This run uses the ASAP7 PDK with modified .lib files. The gates' delay, capacitance and power values were changed, so the results differ from those of the original ASAP7. The other PDK files (.lef, .gds, wire RC) are unchanged.

## config.mk

```make
export PLATFORM = asap7
export DESIGN_NAME = display_scan
export DESIGN_NICKNAME = d
export VERILOG_FILES = /design/src/rtl/display_scan.sv
export SDC_FILE = /design/constraint.sdc
export NUM_CORES = 1
export LEC_CHECK = 0
export BC_NLDM_LIB_FILES = /design/modified/asap7sc7p5t_AO_RVT_FF_nldm_211120.lib /design/modified/asap7sc7p5t_INVBUF_RVT_FF_nldm_220122.lib /design/modified/asap7sc7p5t_OA_RVT_FF_nldm_211120.lib /design/modified/asap7sc7p5t_SIMPLE_RVT_FF_nldm_211120.lib /design/modified/asap7sc7p5t_SEQ_RVT_FF_nldm_220123.lib
export BUFFER_PORTS_ARGS = -buffer_cell BUFx2_ASAP7_75t_R
export CAP_MARGIN = 20
export CORE_UTILIZATION = 35
export CORNER = BC
export CTS_CLUSTER_DIAMETER = 15
export CTS_CLUSTER_SIZE = 10
export DETAILED_ROUTE_END_ITERATION = 8
export PLACE_DENSITY = 0.62
export SLEW_MARGIN = 15
export SYNTH_ARGS = -nofsm -noshare
export SYNTH_HDL_FRONTEND = slang
export SYNTH_SLANG_ARGS = --single-unit
```

## constraint.sdc

```tcl
# times in ps, capacitances in fF
create_clock -name clk -period 352 [get_ports clk]
set_input_delay 35.2 -clock clk [delete_from_list [all_inputs] [get_ports clk]]
set_output_delay 35.2 -clock clk [all_outputs]
set_load 3 [all_outputs]
```

## src/rtl/display_scan.sv

```systemverilog
`default_nettype none
// ============================================================================
// Module   : display_scan
// Purpose  : Time-multiplexed 8-digit 7-segment scanner with per-slot
//            blanking, frame-level shadowing of display data, lamp test and
//            a frame wrap pulse. All outputs are registered.
// Revision : 1.0 - initial release
// ============================================================================
module display_scan #(
  parameter int SCAN_DIV    = 50000,
  parameter int DEAD_CYCLES = 16
) (
  input  logic       clk,
  input  logic       rst_n,
  input  logic [6:0] led0,
  input  logic [6:0] led1,
  input  logic [6:0] led2,
  input  logic [6:0] led3,
  input  logic [6:0] led4,
  input  logic [6:0] led5,
  input  logic [6:0] led6,
  input  logic [6:0] led7,
  input  logic [7:0] digit_en,
  input  logic [7:0] dp_mask,
  input  logic       lamp_test,
  output logic [7:0] an,
  output logic [6:0] seg,
  output logic       dp_n,
  output logic       frame_tick
);

  localparam int                CNT_W   = (SCAN_DIV > 2) ? $clog2(SCAN_DIV) : 1;
  localparam logic [CNT_W-1:0]  CNT_MAX = CNT_W'(SCAN_DIV - 1);
  localparam logic [CNT_W-1:0]  DEAD    = CNT_W'(DEAD_CYCLES);

  logic [CNT_W-1:0] cnt;
  logic [2:0]       idx;
  logic [6:0]       led_sh [8];
  logic [7:0]       en_sh;
  logic [7:0]       dp_sh;

  logic             cnt_wrap;
  logic             capture;
  logic             blank;
  logic [7:0]       an_d;
  logic [6:0]       seg_d;
  logic             dp_d;
  logic             tick_d;

  assign cnt_wrap = (cnt == CNT_MAX);
  assign capture  = (idx == 3'd0) && (cnt == '0);
  assign blank    = (cnt < DEAD);

  // Slot counter and digit index; index advances on each slot wrap.
  always_ff @(posedge clk) begin
    if (!rst_n) begin
      cnt <= '0;
      idx <= 3'd0;
    end else if (cnt_wrap) begin
      cnt <= '0;
      idx <= idx + 3'd1;
    end else begin
      cnt <= cnt + 1'b1;
    end
  end

  // Frame shadow: latch display data once per frame so a frame never tears.
  always_ff @(posedge clk) begin
    if (!rst_n) begin
      for (int i = 0; i < 8; i++) led_sh[i] <= 7'h7F;
      en_sh <= 8'h00;
      dp_sh <= 8'h00;
    end else if (capture) begin
      led_sh[0] <= led0;
      led_sh[1] <= led1;
      led_sh[2] <= led2;
      led_sh[3] <= led3;
      led_sh[4] <= led4;
      led_sh[5] <= led5;
      led_sh[6] <= led6;
      led_sh[7] <= led7;
      en_sh     <= digit_en;
      dp_sh     <= dp_mask;
    end
  end

  // Next output values; lamp test is live and overrides the digit enable,
  // but the blanking window always wins so anodes never overlap.
  always_comb begin
    an_d   = 8'hFF;
    seg_d  = 7'h7F;
    dp_d   = 1'b1;
    tick_d = (idx == 3'd7) && cnt_wrap;
    if (!blank) begin
      if (lamp_test) begin
        an_d  = ~(8'd1 << idx);
        seg_d = 7'h00;
        dp_d  = 1'b0;
      end else if (en_sh[idx]) begin
        an_d  = ~(8'd1 << idx);
        seg_d = led_sh[idx];
        dp_d  = ~dp_sh[idx];
      end
    end
  end

  // Output registers (one cycle behind the counter state).
  always_ff @(posedge clk) begin
    if (!rst_n) begin
      an         <= 8'hFF;
      seg        <= 7'h7F;
      dp_n       <= 1'b1;
      frame_tick <= 1'b0;
    end else begin
      an         <= an_d;
      seg        <= seg_d;
      dp_n       <= dp_d;
      frame_tick <= tick_d;
    end
  end

endmodule
`default_nettype wire

```

## asap7_excerpts/config.mk

```make
# Excerpt of asap7/config.mk
# The design's config.mk overrides what is set with ?=.
export DONT_USE_CELLS          = *x1p*_ASAP7* *xp*_ASAP7*
export DONT_USE_CELLS          += SDF* ICG*
export MIN_ROUTING_LAYER       ?= M2
export MIN_CLK_ROUTING_LAYER   ?= M4
export MAX_ROUTING_LAYER       ?= M7
```

## asap7_excerpts/tech.lef

```lef
# Excerpt of asap7/lef/asap7_tech_1x_201209.lef
LAYER M1
  TYPE ROUTING ;
  DIRECTION VERTICAL ;
  PITCH 0.036 ;
  WIDTH 0.018 ;
END M1
LAYER M2
  TYPE ROUTING ;
  DIRECTION HORIZONTAL ;
  WIDTH 0.018 ;
  PITCH 0.045 0.036 ;
END M2
LAYER M3
  TYPE ROUTING ;
  DIRECTION VERTICAL ;
  PITCH 0.036 ;
  WIDTH 0.018 ;
END M3
LAYER M4
  TYPE ROUTING ;
  DIRECTION HORIZONTAL ;
  PITCH 0.048 ;
  WIDTH 0.024 ;
END M4
LAYER M5
  TYPE ROUTING ;
  DIRECTION VERTICAL ;
  PITCH 0.048 ;
  WIDTH 0.024 ;
END M5
LAYER M6
  TYPE ROUTING ;
  DIRECTION HORIZONTAL ;
  PITCH 0.064 ;
  WIDTH 0.032 ;
END M6
LAYER M7
  TYPE ROUTING ;
  DIRECTION VERTICAL ;
  PITCH 0.064 ;
  WIDTH 0.032 ;
  TYPE ROUTING ;
  DIRECTION VERTICAL ;
END M7
# Excerpt of asap7/lef/asap7sc7p5t_28_R_1x_220121a.lef
SITE asap7sc7p5t
  CLASS CORE ;
  SIZE 0.054 BY 0.270 ;
END asap7sc7p5t
```

## asap7_excerpts/setRC.tcl

```tcl
# Excerpt of asap7/setRC.tcl
# Resistance in kohm and capacitance in fF, per um of wire. Final timing uses extracted values instead.
set_layer_rc -layer M2 -resistance 4.62311E-02 -capacitance 1.84542E-01
set_layer_rc -layer M3 -resistance 3.63251E-02 -capacitance 1.53955E-01
set_layer_rc -layer M4 -resistance 2.03083E-02 -capacitance 1.89434E-01
set_layer_rc -layer M5 -resistance 1.93005E-02 -capacitance 1.71593E-01
set_layer_rc -layer M6 -resistance 1.18619E-02 -capacitance 1.76146E-01
set_layer_rc -layer M7 -resistance 1.25311E-02 -capacitance 1.47030E-01
set_wire_rc -signal -resistance 3.23151E-02 -capacitance 1.73323E-01
set_wire_rc -clock -resistance 5.13971E-02 -capacitance 1.44549E-01
```

## asap7_excerpts/modified/cells.lib

```liberty
/* modified .lib (not the original values) */
/* Excerpt of the modified library that the flow read. Cells: for some kinds of gate, the type with
   the most total area after synthesis of the first run. Some cells of the worst setup path after
   synthesis of the first run are included. Some of that path's arcs have their delay table, with
   only the index points near the path's slews and loads. Where several tables fit an arc's edges,
   the slowest sets its delay; tables that set no delay on this path are left out. Further tables
   are examples, with their first few index points only. All files have the units and conditions of
   the first. Everything else is left out. */
/* /design/modified/asap7sc7p5t_AO_RVT_FF_nldm_211120.lib (modified) */
library (asap7sc7p5t_AO_RVT_FF_nldm_211120) {
  delay_model : table_lookup;
  capacitive_load_unit (1,ff);
  leakage_power_unit : "1pW";
  time_unit : "1ps";
  voltage_unit : "1V";
  input_threshold_pct_fall : 50;
  input_threshold_pct_rise : 50;
  nom_voltage : 0.77;
  output_threshold_pct_fall : 50;
  output_threshold_pct_rise : 50;
  slew_lower_threshold_pct_fall : 10;
  slew_lower_threshold_pct_rise : 10;
  slew_upper_threshold_pct_fall : 90;
  slew_upper_threshold_pct_rise : 90;
  lu_table_template (delay_template_7x7_x1) {
    variable_1 : input_net_transition;
    variable_2 : total_output_net_capacitance;
  }
  power_lut_template (power_template_7x7_x1) {
    variable_1 : input_transition_time;
    variable_2 : total_output_net_capacitance;
  }
  cell (AOI21x1_ASAP7_75t_R) {
    area : 0.11664;
    pin (Y) {
      direction : output;
      function : "(!A1 * !B) + (!A2 * !B)";
      timing () {
        related_pin : "B";
        timing_sense : negative_unate;
        timing_type : combinational;
        when : "(A1 * !A2)";
        cell_fall (delay_template_7x7_x1) {
          index_1 ("10, 20");
          index_2 ("0.72, 1.44, 2.88");
          values ( \
            "7.6566, 9.58402, 12.7326", \
            "9.64886, 12.1463, 16.126" \
          );
        }
      }
    }
    pin (A1) {
      direction : input;
      capacitance : 1.21499;
    }
    pin (A2) {
      direction : input;
      capacitance : 1.06797;
    }
    pin (B) {
      direction : input;
      capacitance : 1.21679;
    }
  }
  cell (AOI22x1_ASAP7_75t_R) {
    area : 0.1458;
    leakage_power () {
      value : 99.3894;
    }
    pin (Y) {
      direction : output;
      function : "(!A1 * !B1) + (!A1 * !B2) + (!A2 * !B1) + (!A2 * !B2)";
      internal_power () {
        related_pin : "B2";
        when : "(!A1 * !A2 * B1)";
        rise_power (power_template_7x7_x1) {
          index_1 ("5, 10");
          index_2 ("0.72, 1.44");
          values ( \
            "0.483668, 0.489813", \
            "0.473965, 0.480284" \
          );
        }
      }
    }
    pin (A1) {
      direction : input;
      capacitance : 1.17493;
    }
    pin (A2) {
      direction : input;
      capacitance : 1.30826;
    }
    pin (B1) {
      direction : input;
      capacitance : 1.08113;
    }
    pin (B2) {
      direction : input;
      capacitance : 1.22359;
    }
  }
}
/* /design/modified/asap7sc7p5t_INVBUF_RVT_FF_nldm_220122.lib (modified) */
library (asap7sc7p5t_INVBUF_RVT_FF_nldm_211120) {
  lu_table_template (delay_template_7x7_x1) {
    variable_1 : input_net_transition;
    variable_2 : total_output_net_capacitance;
  }
  power_lut_template (power_template_7x7_x1) {
    variable_1 : input_transition_time;
    variable_2 : total_output_net_capacitance;
  }
  cell (BUFx2_ASAP7_75t_R) {
    area : 0.0729;
    leakage_power () {
      value : 62.6246;
    }
    pin (Y) {
      direction : output;
      function : "A";
    }
    pin (A) {
      direction : input;
      capacitance : 0.542419;
    }
  }
  cell (BUFx6f_ASAP7_75t_R) {
    area : 0.1458;
    pin (Y) {
      direction : output;
      function : "A";
      timing () {
        related_pin : "A";
        timing_sense : positive_unate;
        timing_type : combinational;
        cell_fall (delay_template_7x7_x1) {
          index_1 ("10, 20");
          index_2 ("2.88, 5.76, 11.52");
          values ( \
            "15.1026, 16.932, 20.0518", \
            "18.5779, 20.4357, 23.4983" \
          );
        }
      }
    }
    pin (A) {
      direction : input;
      capacitance : 1.25317;
    }
  }
  cell (INVx1_ASAP7_75t_R) {
    area : 0.04374;
    leakage_power () {
      value : 16.6343;
    }
    pin (Y) {
      direction : output;
      function : "!A";
      timing () {
        related_pin : "A";
        timing_sense : negative_unate;
        timing_type : combinational;
        cell_rise (delay_template_7x7_x1) {
          index_1 ("5, 10");
          index_2 ("0.72, 1.44");
          values ( \
            "4.37585, 6.03971", \
            "5.62111, 7.45655" \
          );
        }
      }
      internal_power () {
        related_pin : "A";
        rise_power (power_template_7x7_x1) {
          index_1 ("5, 10, 20");
          index_2 ("0.72, 1.44, 2.88");
          values ( \
            "0.0967907, 0.0996855, 0.102061", \
            "0.0931928, 0.094935, 0.0966983", \
            "0.0944496, 0.0951303, 0.0956982" \
          );
        }
      }
    }
    pin (A) {
      direction : input;
      capacitance : 0.765762;
    }
  }
}
/* /design/modified/asap7sc7p5t_OA_RVT_FF_nldm_211120.lib (modified) */
library (asap7sc7p5t_OA_RVT_FF_nldm_211120) {
  lu_table_template (delay_template_7x7_x1) {
    variable_1 : input_net_transition;
    variable_2 : total_output_net_capacitance;
  }
  cell (OA22x2_ASAP7_75t_R) {
    area : 0.1458;
    leakage_power () {
      value : 77.139;
    }
    pin (Y) {
      direction : output;
      function : "(A1 * B1) + (A1 * B2) + (A2 * B1) + (A2 * B2)";
    }
    pin (A1) {
      direction : input;
      capacitance : 0.549733;
    }
    pin (A2) {
      direction : input;
      capacitance : 0.584632;
    }
    pin (B1) {
      direction : input;
      capacitance : 0.506883;
    }
    pin (B2) {
      direction : input;
      capacitance : 0.556385;
    }
  }
  cell (OAI21x1_ASAP7_75t_R) {
    area : 0.11664;
    pin (Y) {
      direction : output;
      function : "(!A1 * !A2) + (!B)";
      timing () {
        related_pin : "A2";
        timing_sense : negative_unate;
        timing_type : combinational;
        cell_rise (delay_template_7x7_x1) {
          index_1 ("10, 20, 40, 80");
          index_2 ("0.72, 1.44, 2.88");
          values ( \
            "7.91725, 9.63135, 12.9704", \
            "9.56007, 11.518, 15.1279", \
            "11.9426, 14.3336, 18.5161", \
            "15.5047, 18.4663, 23.6267" \
          );
        }
      }
    }
    pin (A1) {
      direction : input;
      capacitance : 1.11529;
    }
    pin (A2) {
      direction : input;
      capacitance : 0.971028;
    }
    pin (B) {
      direction : input;
      capacitance : 1.241;
    }
  }
}
/* /design/modified/asap7sc7p5t_SIMPLE_RVT_FF_nldm_211120.lib (modified) */
library (asap7sc7p5t_SIMPLE_RVT_FF_nldm_250407) {
  lu_table_template (delay_template_7x7) {
    variable_1 : input_net_transition;
    variable_2 : total_output_net_capacitance;
  }
  cell (AND2x2_ASAP7_75t_R) {
    area : 0.08748;
    cell_leakage_power : 44.7809;
    leakage_power () {
      value : 44.7809;
    }
    pin (Y) {
      direction : output;
      function : "(A * B)";
      timing () {
        related_pin : "A";
        timing_sense : positive_unate;
        timing_type : combinational;
        cell_rise (delay_template_7x7) {
          index_1 ("5, 10, 20");
          index_2 ("1.44, 2.88");
          values ( \
            "13.9268, 16.3115", \
            "14.8564, 17.2388", \
            "16.5154, 18.9104" \
          );
        }
      }
    }
    pin (A) {
      direction : input;
      capacitance : 0.593803;
    }
    pin (B) {
      direction : input;
      capacitance : 0.605862;
    }
  }
  cell (NAND2x1_ASAP7_75t_R) {
    area : 0.08748;
    cell_leakage_power : 35.0509;
    leakage_power () {
      value : 35.0509;
    }
    pin (Y) {
      direction : output;
      function : "(!A) + (!B)";
      timing () {
        related_pin : "A";
        timing_sense : negative_unate;
        timing_type : combinational;
        cell_rise (delay_template_7x7) {
          index_1 ("5, 10, 20");
          index_2 ("0.72, 1.44");
          values ( \
            "9.38348, 11.8062", \
            "11.3667, 13.8039", \
            "14.8761, 17.776" \
          );
        }
      }
    }
    pin (A) {
      direction : input;
      capacitance : 1.17609;
    }
    pin (B) {
      direction : input;
      capacitance : 1.1778;
    }
  }
  cell (NOR2x1_ASAP7_75t_R) {
    area : 0.08748;
    cell_leakage_power : 44.4967;
    leakage_power () {
      value : 44.4967;
    }
    pin (Y) {
      direction : output;
      function : "(!A * !B)";
      timing () {
        related_pin : "A";
        timing_sense : negative_unate;
        timing_type : combinational;
        cell_rise (delay_template_7x7) {
          index_1 ("5, 10, 20");
          index_2 ("0.72, 1.44, 2.88");
          values ( \
            "6.10934, 7.81028, 11.1371", \
            "7.20671, 8.96194, 12.3054", \
            "8.62048, 10.7132, 14.4283" \
          );
        }
      }
    }
    pin (A) {
      direction : input;
      capacitance : 1.32912;
    }
    pin (B) {
      direction : input;
      capacitance : 1.34711;
    }
  }
  cell (OR3x1_ASAP7_75t_R) {
    area : 0.08748;
    cell_leakage_power : 37.8595;
    leakage_power () {
      value : 37.8595;
    }
    pin (Y) {
      direction : output;
      function : "(A) + (B) + (C)";
    }
    pin (A) {
      direction : input;
      capacitance : 0.790971;
    }
    pin (B) {
      direction : input;
      capacitance : 0.741956;
    }
    pin (C) {
      direction : input;
      capacitance : 0.781984;
    }
  }
  cell (OR5x1_ASAP7_75t_R) {
    area : 0.11664;
    pin (Y) {
      direction : output;
      function : "(A) + (B) + (C) + (D) + (E)";
      timing () {
        related_pin : "E";
        timing_sense : positive_unate;
        timing_type : combinational;
        cell_fall (delay_template_7x7) {
          index_1 ("5, 10, 20, 40, 80");
          index_2 ("1.44, 2.88, 5.76, 11.52");
          values ( \
            "52.3719, 60.1508, 72.9872, 95.2325", \
            "53.6218, 61.4171, 74.2438, 96.4899", \
            "55.8217, 63.6062, 76.4137, 98.6607", \
            "59.4344, 67.2269, 80.0821, 102.341", \
            "64.13, 72.1564, 85.1947, 107.725" \
          );
        }
      }
    }
    pin (A) {
      direction : input;
      capacitance : 0.686481;
    }
    pin (B) {
      direction : input;
      capacitance : 0.632198;
    }
    pin (C) {
      direction : input;
      capacitance : 0.629774;
    }
    pin (D) {
      direction : input;
      capacitance : 0.630265;
    }
    pin (E) {
      direction : input;
      capacitance : 0.679595;
    }
  }
  cell (OR5x2_ASAP7_75t_R) {
    area : 0.13122;
    pin (Y) {
      direction : output;
      function : "(A) + (B) + (C) + (D) + (E)";
      timing () {
        related_pin : "E";
        timing_sense : positive_unate;
        timing_type : combinational;
        cell_fall (delay_template_7x7) {
          index_1 ("40, 80");
          index_2 ("2.88, 5.76");
          values ( \
            "71.1119, 79.7599", \
            "76.4108, 85.1936" \
          );
        }
      }
    }
    pin (A) {
      direction : input;
      capacitance : 0.686388;
    }
    pin (B) {
      direction : input;
      capacitance : 0.632277;
    }
    pin (C) {
      direction : input;
      capacitance : 0.62987;
    }
    pin (D) {
      direction : input;
      capacitance : 0.62972;
    }
    pin (E) {
      direction : input;
      capacitance : 0.680508;
    }
  }
  cell (XNOR2x2_ASAP7_75t_R) {
    area : 0.16038;
    cell_leakage_power : 81.8135;
    leakage_power () {
      value : 81.8135;
    }
    pin (Y) {
      direction : output;
      function : "(A * B) + (!A * !B)";
      timing () {
        related_pin : "A";
        timing_sense : non_unate;
        timing_type : combinational;
        cell_rise (delay_template_7x7) {
          index_1 ("5, 10");
          index_2 ("1.44, 2.88");
          values ( \
            "20.3206, 22.5426", \
            "21.4529, 23.6802" \
          );
        }
      }
    }
    pin (A) {
      direction : input;
      capacitance : 1.38527;
    }
    pin (B) {
      direction : input;
      capacitance : 1.29836;
    }
  }
}
/* /design/modified/asap7sc7p5t_SEQ_RVT_FF_nldm_220123.lib (modified) */
library (asap7sc7p5t_SEQ_RVT_FF_nldm_220123) {
  lu_table_template (delay_template_7x7) {
    variable_1 : input_net_transition;
    variable_2 : total_output_net_capacitance;
  }
  power_lut_template (passive_power_template_7x1) {
    variable_1 : input_transition_time;
  }
  cell (DFFHQNx1_ASAP7_75t_R) {
    area : 0.2916;
    leakage_power () {
      value : 90.4188;
    }
    pin (QN) {
      direction : output;
      function : "IQN";
      timing () {
        related_pin : "CLK";
        timing_sense : non_unate;
        timing_type : rising_edge;
        cell_fall (delay_template_7x7) {
          index_1 ("5, 10, 20");
          index_2 ("0.72, 1.44, 2.88");
          values ( \
            "37.3764, 41.5152, 48.216", \
            "39.1454, 43.2878, 49.9902", \
            "42.2948, 46.4384, 53.1337" \
          );
        }
      }
    }
    pin (CLK) {
      direction : input;
      capacitance : 0.683833;
      internal_power () {
        when : "(!D * !QN)";
        fall_power (passive_power_template_7x1) {
          index_1 ("5, 10");
          values ( \
            "0.737237, 0.731286" \
          );
        }
      }
    }
    pin (D) {
      direction : input;
      capacitance : 0.813968;
    }
    ff (IQN,IQNN) {
      clocked_on : "CLK";
      next_state : "!D";
    }
  }
}
```

# results with the modified .lib
Yosys cells after proc, flatten, opt, wreduce, memory -nomap -nowiden
Memories as Yosys holds them, arrays and structs flattened. A register that Yosys moved wholly into a read port is not among the register bits.
Cells that the tools add are included.
Word-level totals
  memory bits (writable): 56
  bits in registers: 52
  input port bits: 75
  memories: 1
  word-level logic and storage cells: 57
Cells by class
  order comparisons: 2
  equality and inequality tests: 2
  multiplexer cells: 24
  bitwise logic cells: 11
  shifts and indexed selects: 1
  add/sub/neg operators: 2
  reductions and logical operators: 6
Memory list
  led_sh: depth 8, bits a word 7, read ports 1, clocked after memory_dff 1, write ports 8, RTL line 38  | logic [6:0] led_sh [8];
Operators by type and width (count)
  $mux W7: 10
  $add A16 B1 Y16 const B: 1
  $eq A16 B16 Y1 const B: 1
  $logic_not A16 Y1: 1
  $lt A16 B5 Y1 const B: 1
  $mux W8: 2
  $mux W1: 8
  $not A8 Y8: 1
  $or A1 B1 Y1: 8
  $shl A1 B3 Y8 const A: 1
  $bmux W1 S3: 2
  $mux W3: 2
  $lt A3 B4 Y1 const B: 1
  $reduce_or A2 Y1: 2
  $add A3 B1 Y3 const B: 1
  $eq A3 B3 Y1 const B: 1
  $logic_not A3 Y1: 1
  $logic_and A1 B1 Y1: 2
  $not A1 Y1: 2

Logic depth before layout (Yosys ltp)
Gate-level depths: netlist of the first run.
  word-level depth: 6
  mapped depth: 8

Least setup slack after synthesis of the first run
No wires, ideal clock.
  path type: flip-flop to flip-flop
  start point: register cnt[1]
  end point: register cnt[15]
  required time: 337.7 ps
  setup time: 14.3 ps
  path slack: 46.2 ps
  cell stages (with the launch flop): 7
  data arrival time: 291.5 ps
  path through: DFFHQNx1 > BUFx6f > OR5x1 > OR5x2 > OR5x1 > OAI21x1 > AOI21x1
Between the ends
  cells in the longest elaborated chain, start to end: 2
  elaborated cells on any way between the ends: 3
RTL lines
  start, declared: RTL line 36  | logic [CNT_W-1:0] cnt;
  start signal, assigned: RTL line 63  | cnt <= cnt + 1'b1;
  parallel branches: the longest is 2 deep, another holds $add A16 B1 Y16
Parallel ways; which one is timed is not known.
A chain may end at the register's enable or synchronous reset.

Worst setup path in the final report of the first run
  start point: register cnt[2]
  end point: register cnt[15]
The elaborated chain is that of the path after synthesis.

Use of the excerpt's cells after synthesis of the first run
Cells by type
  DFFHQNx1: count 111, area 32.368 um^2
  AOI22x1: count 56, area 8.165 um^2
  INVx1: count 95, area 4.155 um^2
  AND2x2: count 33, area 2.887 um^2
  BUFx2: count 37, area 2.697 um^2
  NAND2x1: count 25, area 2.187 um^2
  OA22x2: count 14, area 2.041 um^2
  OR3x1: count 15, area 1.312 um^2
  OAI21x1: count 11, area 1.283 um^2
  OR5x1: count 4, area 0.467 um^2
  XNOR2x2: count 2, area 0.321 um^2
  BUFx6f: count 2, area 0.292 um^2
  AOI21x1: count 2, area 0.233 um^2
  NOR2x1: count 2, area 0.175 um^2
  OR5x2: count 1, area 0.131 um^2
  other types (11): count 104, area 10.585 um^2
  total: count 514, area 69.299 um^2

Cell delays on the worst setup path before layout of the first run
No wires, ideal clock.
Start of the path
  path type: flip-flop to flip-flop
  launch clock arrival: 0.0 ps
Arc by arc
  DFFHQNx1: pins CLK->QN, transitions rise->fall, input slew 0.0 ps, fanout 1, output load 1.25 fF, cell delay 38.7 ps
  BUFx6f: pins A->Y, transitions fall->fall, input slew 18.7 ps, fanout 7, output load 5.85 fF, cell delay 20.0 ps
  OR5x1: pins E->Y, transitions fall->fall, input slew 9.8 ps, fanout 5, output load 3.96 fF, cell delay 66.2 ps
  OR5x2: pins E->Y, transitions fall->fall, input slew 42.3 ps, fanout 7, output load 5.42 fF, cell delay 79.0 ps
  OR5x1: pins E->Y, transitions fall->fall, input slew 37.4 ps, fanout 3, output load 2.67 fF, cell delay 65.6 ps
  OAI21x1: pins A2->Y, transitions fall->rise, input slew 32.8 ps, fanout 1, output load 1.22 fF, cell delay 12.6 ps
  AOI21x1: pins B->Y, transitions rise->fall, input slew 16.9 ps, fanout 1, output load 0.81 fF, cell delay 9.3 ps
At the end point
  data arrival time: 291.5 ps
  required time: 337.7 ps
  path slack: 46.2 ps

# results with the modified .lib
==> impl_results.md, run 1 <==
- Setup CP Type: flip-flop to flip-flop
- Diode count: 0
- Yosys reg bits: 111
- Total negative slack: 0 ps
- CP max stage delay: 81 ps
- Synth area leader: DFFHQNx1
- Post-Syn Area: 69.3 sq um
- Final wirelength: 1430 microns
- Most frequent CP cell: OR5x1
- Cell Rows: 51
- PortBufs: 91
- Worst vdd ir: 0.00288 V
- CP delay by family, top: simple AND/OR/NAND/NOR gates
- DP HPWL: 984 microns
- Layout cell share with drive strength beyond 1: 44.9%
- IO Count: 92
- Arr. time, crit path: 359 ps
- Hold Fails Final Rpt: 0
- Status: finished, final reports clean
- Worst setup SP type: flip-flop
- CTS root buf: BUFx4
- Cells along the critical path: OR5x1 -> OR5x2 -> OR5x1 -> AOI21x1
- Leakage: 34.8 nW
- Die Area: 258 sq um
- Post-DRT Antenna Nets: 0
- Max transition margin: 61.6%
- Endpoints failing setup: 0
- Hold Buf Count CTS: 139
- Worst setup EP type: flip-flop
- Post-DR vias/cell: 6.24
- DR vias: 5221
- Worst Hold Class: input pin to flip-flop
- Grt total ovfl: 0
- M3 routed WL: 713 microns
- Die height: 16.1 microns
- Final Net Count: 806
- Fmax: 3200 MHz
- Register area share after synthesis: 46.7%
- DRT M2 WL: 568 microns
- Gr usage total: 6.88%
- Tcrit/Tclk final: 88.8%
- Skew final: 4.83 ps
- Yosys warnings: 1
- Cts bufs inserted: 9
- First-pass GRT wire length: 2340 microns
- Post-synth top cells: DFFHQNx1 (111), INVx1 (95), AOI22x1 (56)
- Crit path max fanout: 7
- CP required: 399 ps
- Synth area leaders: DFFHQNx1 (47%), AOI22x1 (12%), INVx1 (6.0%)
- Buf/Inv on CP: 0
- Sink Count: 111
- Post-CTS Setup Inserts: 0
- Ys async rst share: 0%
- Design Area, Final: 89.3 sq um
- Initial drt markers: 124
- CTS tree: done
- Top-count cell post-synth: DFFHQNx1
- Ys flop type: DFFHQNx1
- Tmin final: 313 ps
- Syn Area/Cell: 0.135 sq um
- M4 WL post-DR: 98 microns
- Post-synth cell types: 26
- Pins Over Slew Limit: 0
- Initial Utilization: 35.8%
- Seq. cell area: 32.4 sq um
- H-tree depth reported by CTS: 3
- CP max stage cell: OR5x2
- Area of placed instances: 77.0 sq um
- Worst slew pin tran: 123 ps
- Core area: 193 sq um
- # DRC: 0
- Cts repair resizes: 0
- Yosys top cell area share: 46.7%
- Area of the multi-input gates: 29.9 sq um
- Drt wl/cell: 1.71 microns
- Number of global-route vias before repair: 5110
- Largest net degree at the start of global routing: 37
- Synth Instances: 514
- Pwr Density: 10600 mW/mm^2
- Syn Nets: 589
- Clk pin slew, worst setup/hold paths: 30 ps
- RSZ-0062 raised after global routing: false
- Final GP Congestion: 0.542
- Worst skew pair latency: 61 ps
- Clock buffer depth: 2
- Die span in x: 16.1 microns
- Layout area overhead: 28.8%
- DRT Pass-1 Iters: 5
- # fillers: 927
- Max Cap Violations: 0
[sequential cells by signal, indices dropped and copies added (netlist names), named ones only]
register and count:
en_sh 8, seg 7, frame_tick 1, dp_sh 8, led_sh 56, dp_n 1, idx 3, cnt 16
an 8
[layout make-up]
cell class                 count  area share [%]
multi-input combinational    269            33.5
inverter                      95            4.66
timing repair buffer         245            20.4
clock inverter                 5           0.784
clock buffer                  10            1.16
sequential                   111            36.3
tap                          102            3.33
[routing by layer]
metal | global-route usage [%] | up-vias
M7 | 0 | -
M6 | 0 | 0
M5 | 1.86 | 2
M4 | 2.64 | 55
M3 | 13.9 | 247
M2 | 15.1 | 2732
M1 | - | 2185
[tightest hold or removal path, delay by kind of cell]
family	cells	cell delay [ps]
AO/OA/AOI/OAI	1	9
buffers and inverters	2	39
[logic make-up after synthesis]
| family | count (synthesis) | share of synthesized area [%] |
|---|---|---|
| AO/OA/AOI/OAI | 136 | 24.6 |
| buffers and inverters | 134 | 10.3 |
| XOR/XNOR | 4 | 0.926 |
| flip-flops | 111 | 46.7 |
| AND/OR/NAND/NOR | 129 | 17.4 |
[power by group]
group,internal [mW],switching (mW),total [mW],leakage (nW)
Combinational,0.0686,0.0830,0.152,24.6
Clock,0.0476,0.197,0.244,0.756
Sequential,0.524,0.0227,0.546,9.50
Total,0.640,0.302,0.942,34.8
[cell usage in the layout, fill, tap and decap left out, drive strengths merged]
cell type / count
NAND2: 25
CKINVDC: 1
OA22: 14
AND2: 33
NOR3: 1
OR4: 4
INV: 99
NOR2: 2
AO32: 16
AND3: 17
NAND3: 3
XNOR2: 2
OR2: 8
OA211: 8
AOI22: 56
DFFHQN: 111
XOR2: 2
AND5: 4
AO21: 29
AND4: 12
AOI21: 2
BUF: 255
OAI21: 11
OR3: 15
OR5: 5
[worst paths after layout]
check	cells after the start	slack, ps	to	startpoint
hold reg to reg	1	46	led_sh[1][1]$_SDFFCE_PN1P_	led_sh[1][1]$_SDFFCE_PN1P_
setup / recovery	4	39	cnt[15]$_SDFF_PP0_	cnt[2]$_SDFF_PP0_
hold / removal	3	11	seg[6]$_SDFF_PP1_	lamp_test
setup reg to reg	4	39	cnt[15]$_SDFF_PP0_	cnt[2]$_SDFF_PP0_
[through the flow]
stage	worst slack [ps]	power (mW)	hold slack, ps	util [%]	instances
floorplan	46.2	0.668	36.0	-	514
global placement	39.0	0.692	44.2	39.8	677
detailed placement	39.0	0.693	44.3	39.8	677
CTS	40.4	0.946	-13.4	45.9	831
global route	32.4	0.971	8.79	46.2	837
finish	39.4	0.942	11.3	46.2	837
(Power assumes the default switching activity.)
==> inputs of run 2 (changes only) <==
==> constraint.sdc (replaced) <==
# times in ps, capacitances in fF
create_clock -name clk -period 310 [get_ports clk]
set_input_delay 31 -clock clk [delete_from_list [all_inputs] [get_ports clk]]
set_output_delay 31 -clock clk [all_outputs]
set_load 3 [all_outputs]
# results with the modified .lib
==> run 2 against run 1 <==
Effect of this change: maximum frequency grew 9.5%; via count increased by 0.31%; sequential cell count stayed put; cell area is 0.65% higher; clock skew fell by 0.17 ps; power grew 15%; combinational power is 14% higher; critical path depth grew 1; largest cell class unchanged; largest power group unchanged.
==> impl_results.md, run 2 (synthesis gave the netlist of run 1 again) <==
- Status: finished, final reports clean
- CTS root buf: BUFx4
- R2R setup slack: 25 ps
- R2R depth: 5
- Worst setup EP type: flip-flop
- DP HPWL: 1020 microns
- CP max stage delay: 83 ps
- Post-DRT Antenna Nets: 0
- Final wirelength: 1480 microns
- Fmax: 3500 MHz
- Commonest non-fill, non-tap cell in the layout: BUFx2
- Placed insts: 683
- Hold Fails Final Rpt: 0
- Hold_ws: 6.13 ps
- Total negative slack: 0 ps
- PortBufs: 91
- Final GP Congestion: 0.542
- Worst slew pin tran: 122 ps
- Area of placed instances: 77.5 sq um
- Diode count: 0
- Max Cap Violations: 0
- DRT Pass-1 Iters: 4
- Pins Over Slew Limit: 0
- RSZ-0062 raised after global routing: false
- Grt total ovfl: 0
- Hold Crit Endpoint: seg[4]$_SDFF_PP1_
- Layout cell share with drive strength beyond 1: 45.4%
- HP Start: lamp_test
- CP delay by family, top: simple AND/OR/NAND/NOR gates
- Setup CP Type: flip-flop to flip-flop
- First-pass GRT wire length: 2420 microns
- Clock buffer depth: 2
- Critical path depth in cells: 5
- Die span in x: 16.1 microns
- Drt wl/cell: 1.75 microns
- CTS tree: done
- Total Power: 1.08 mW
- Hold path depth: 3
- Largest net degree at the start of global routing: 29
- Worst vdd ir: 0.00353 V
- DR vias: 5237
- CP max stage cell: OR5x1
- Cells along the critical path: BUFx3 -> OR4x1 -> OR5x1 -> OR3x1 -> AOI21x1
- CP required: 357 ps
- Initial Utilization: 35.8%
- Die Area: 258 sq um
- Reg-to-Reg Start: cnt[1]$_SDFF_PP0_
- Die height: 16.1 microns
- # fillers: 947
- Tmin final: 285 ps
- Cts bufs inserted: 9
- Design Area, Final: 89.8 sq um
- Final core occ: 46.5%
- Gr usage total: 7.09%
- Pwr Density: 12000 mW/mm^2
- Most frequent cells in the layout: BUFx2 (236), DFFHQNx1 (111), INVx1 (95)
- Dpl ws: 28.8 ps
- Initial drt markers: 107
- Regs by FF count: led_sh x56, cnt x16
- IO Count: 92
- Core area: 193 sq um
- Arr. time, crit path: 332 ps
- Layout area overhead: 29.6%
- Final std cells w/o fill: 844
- Final Net Count: 812
- Reg with most FFs: led_sh
- Worst setup SP type: flip-flop
- Number of global-route vias before repair: 5316
- Leakage: 35.4 nW
- Post-DR vias/cell: 6.20
- Worst Hold Class: input pin to flip-flop
- Worst skew pair latency: 60 ps
- Max transition margin: 61.9%
- Tcrit/Tclk final: 92.1%
- # DRC: 0
- Buf/Inv on CP: 1
- Cell Rows: 51
- Endpoints failing setup: 0
- Final worst slack: 24.5 ps
- Max FFs per register: 56
- Crit path max fanout: 7
- H-tree depth reported by CTS: 3
- Sink Count: 111
- Clk pin slew, worst setup/hold paths: 31 ps
- Post-CTS Setup Inserts: 0
- Skew final: 4.66 ps
==> run 2: routing by layer <==
layer,vias to the layer above,routed length (microns),share of wire (%),global-route usage [%]
M5,0,52,3.5,2.31
M2,2752,594,40,15.5
M7,-,0,0,0
M4,52,93,6.3,2.15
M1,2198,-,-,-
M6,0,0,0,0
M3,235,735,50,14.5
==> run 2: how the worst max path moves through the flow <==
stage,end,startpoint
after detailed placement,cnt[15]$_SDFF_PP0_,cnt[1]$_SDFF_PP0_
after global routing,flip-flop,cnt[1]$_SDFF_PP0_
final,flip-flop,cnt[1]$_SDFF_PP0_
after global placement,cnt[15]$_SDFF_PP0_,cnt[1]$_SDFF_PP0_
after floorplan,cnt[15]$_SDFF_PP0_,cnt[1]$_SDFF_PP0_
after CTS,idx[1]$_SDFFE_PN0P_,cnt[1]$_SDFF_PP0_
==> run 2: timing repair <==
action | 4_1_cts | 5_1_grt
gates resized for setup | 0 | 0
hold endpoints to repair | 79 | 8
hold buffers | 142 | 3
==> run 2: final cells by class <==
class	count	area [sq um]	share of cell area, %
clock inverters	7	0.875	0.974
flip-flops and latches	111	32.4	36.0
well taps	102	2.97	3.31
repair buffers	251	18.7	20.8
inverters	95	4.16	4.63
clock buffers	9	0.919	1.02
multi-input cells	269	29.9	33.2
==> run 2: where the power goes <==
part,internal [mW],switching [mW],leakage [nW]
clock,0.0517,0.234,0.757
combinational,0.0780,0.0953,25.1
sequential,0.595,0.0257,9.50
==> run 2: worst register-to-register path: cells and delay by family (launching register included) <==
kind	cells	stage delay, ps
AOI/OAI and AO/OA	1	16
buffers and inverters	1	25
DFF	1	51
and+or+nand+nor	3	181
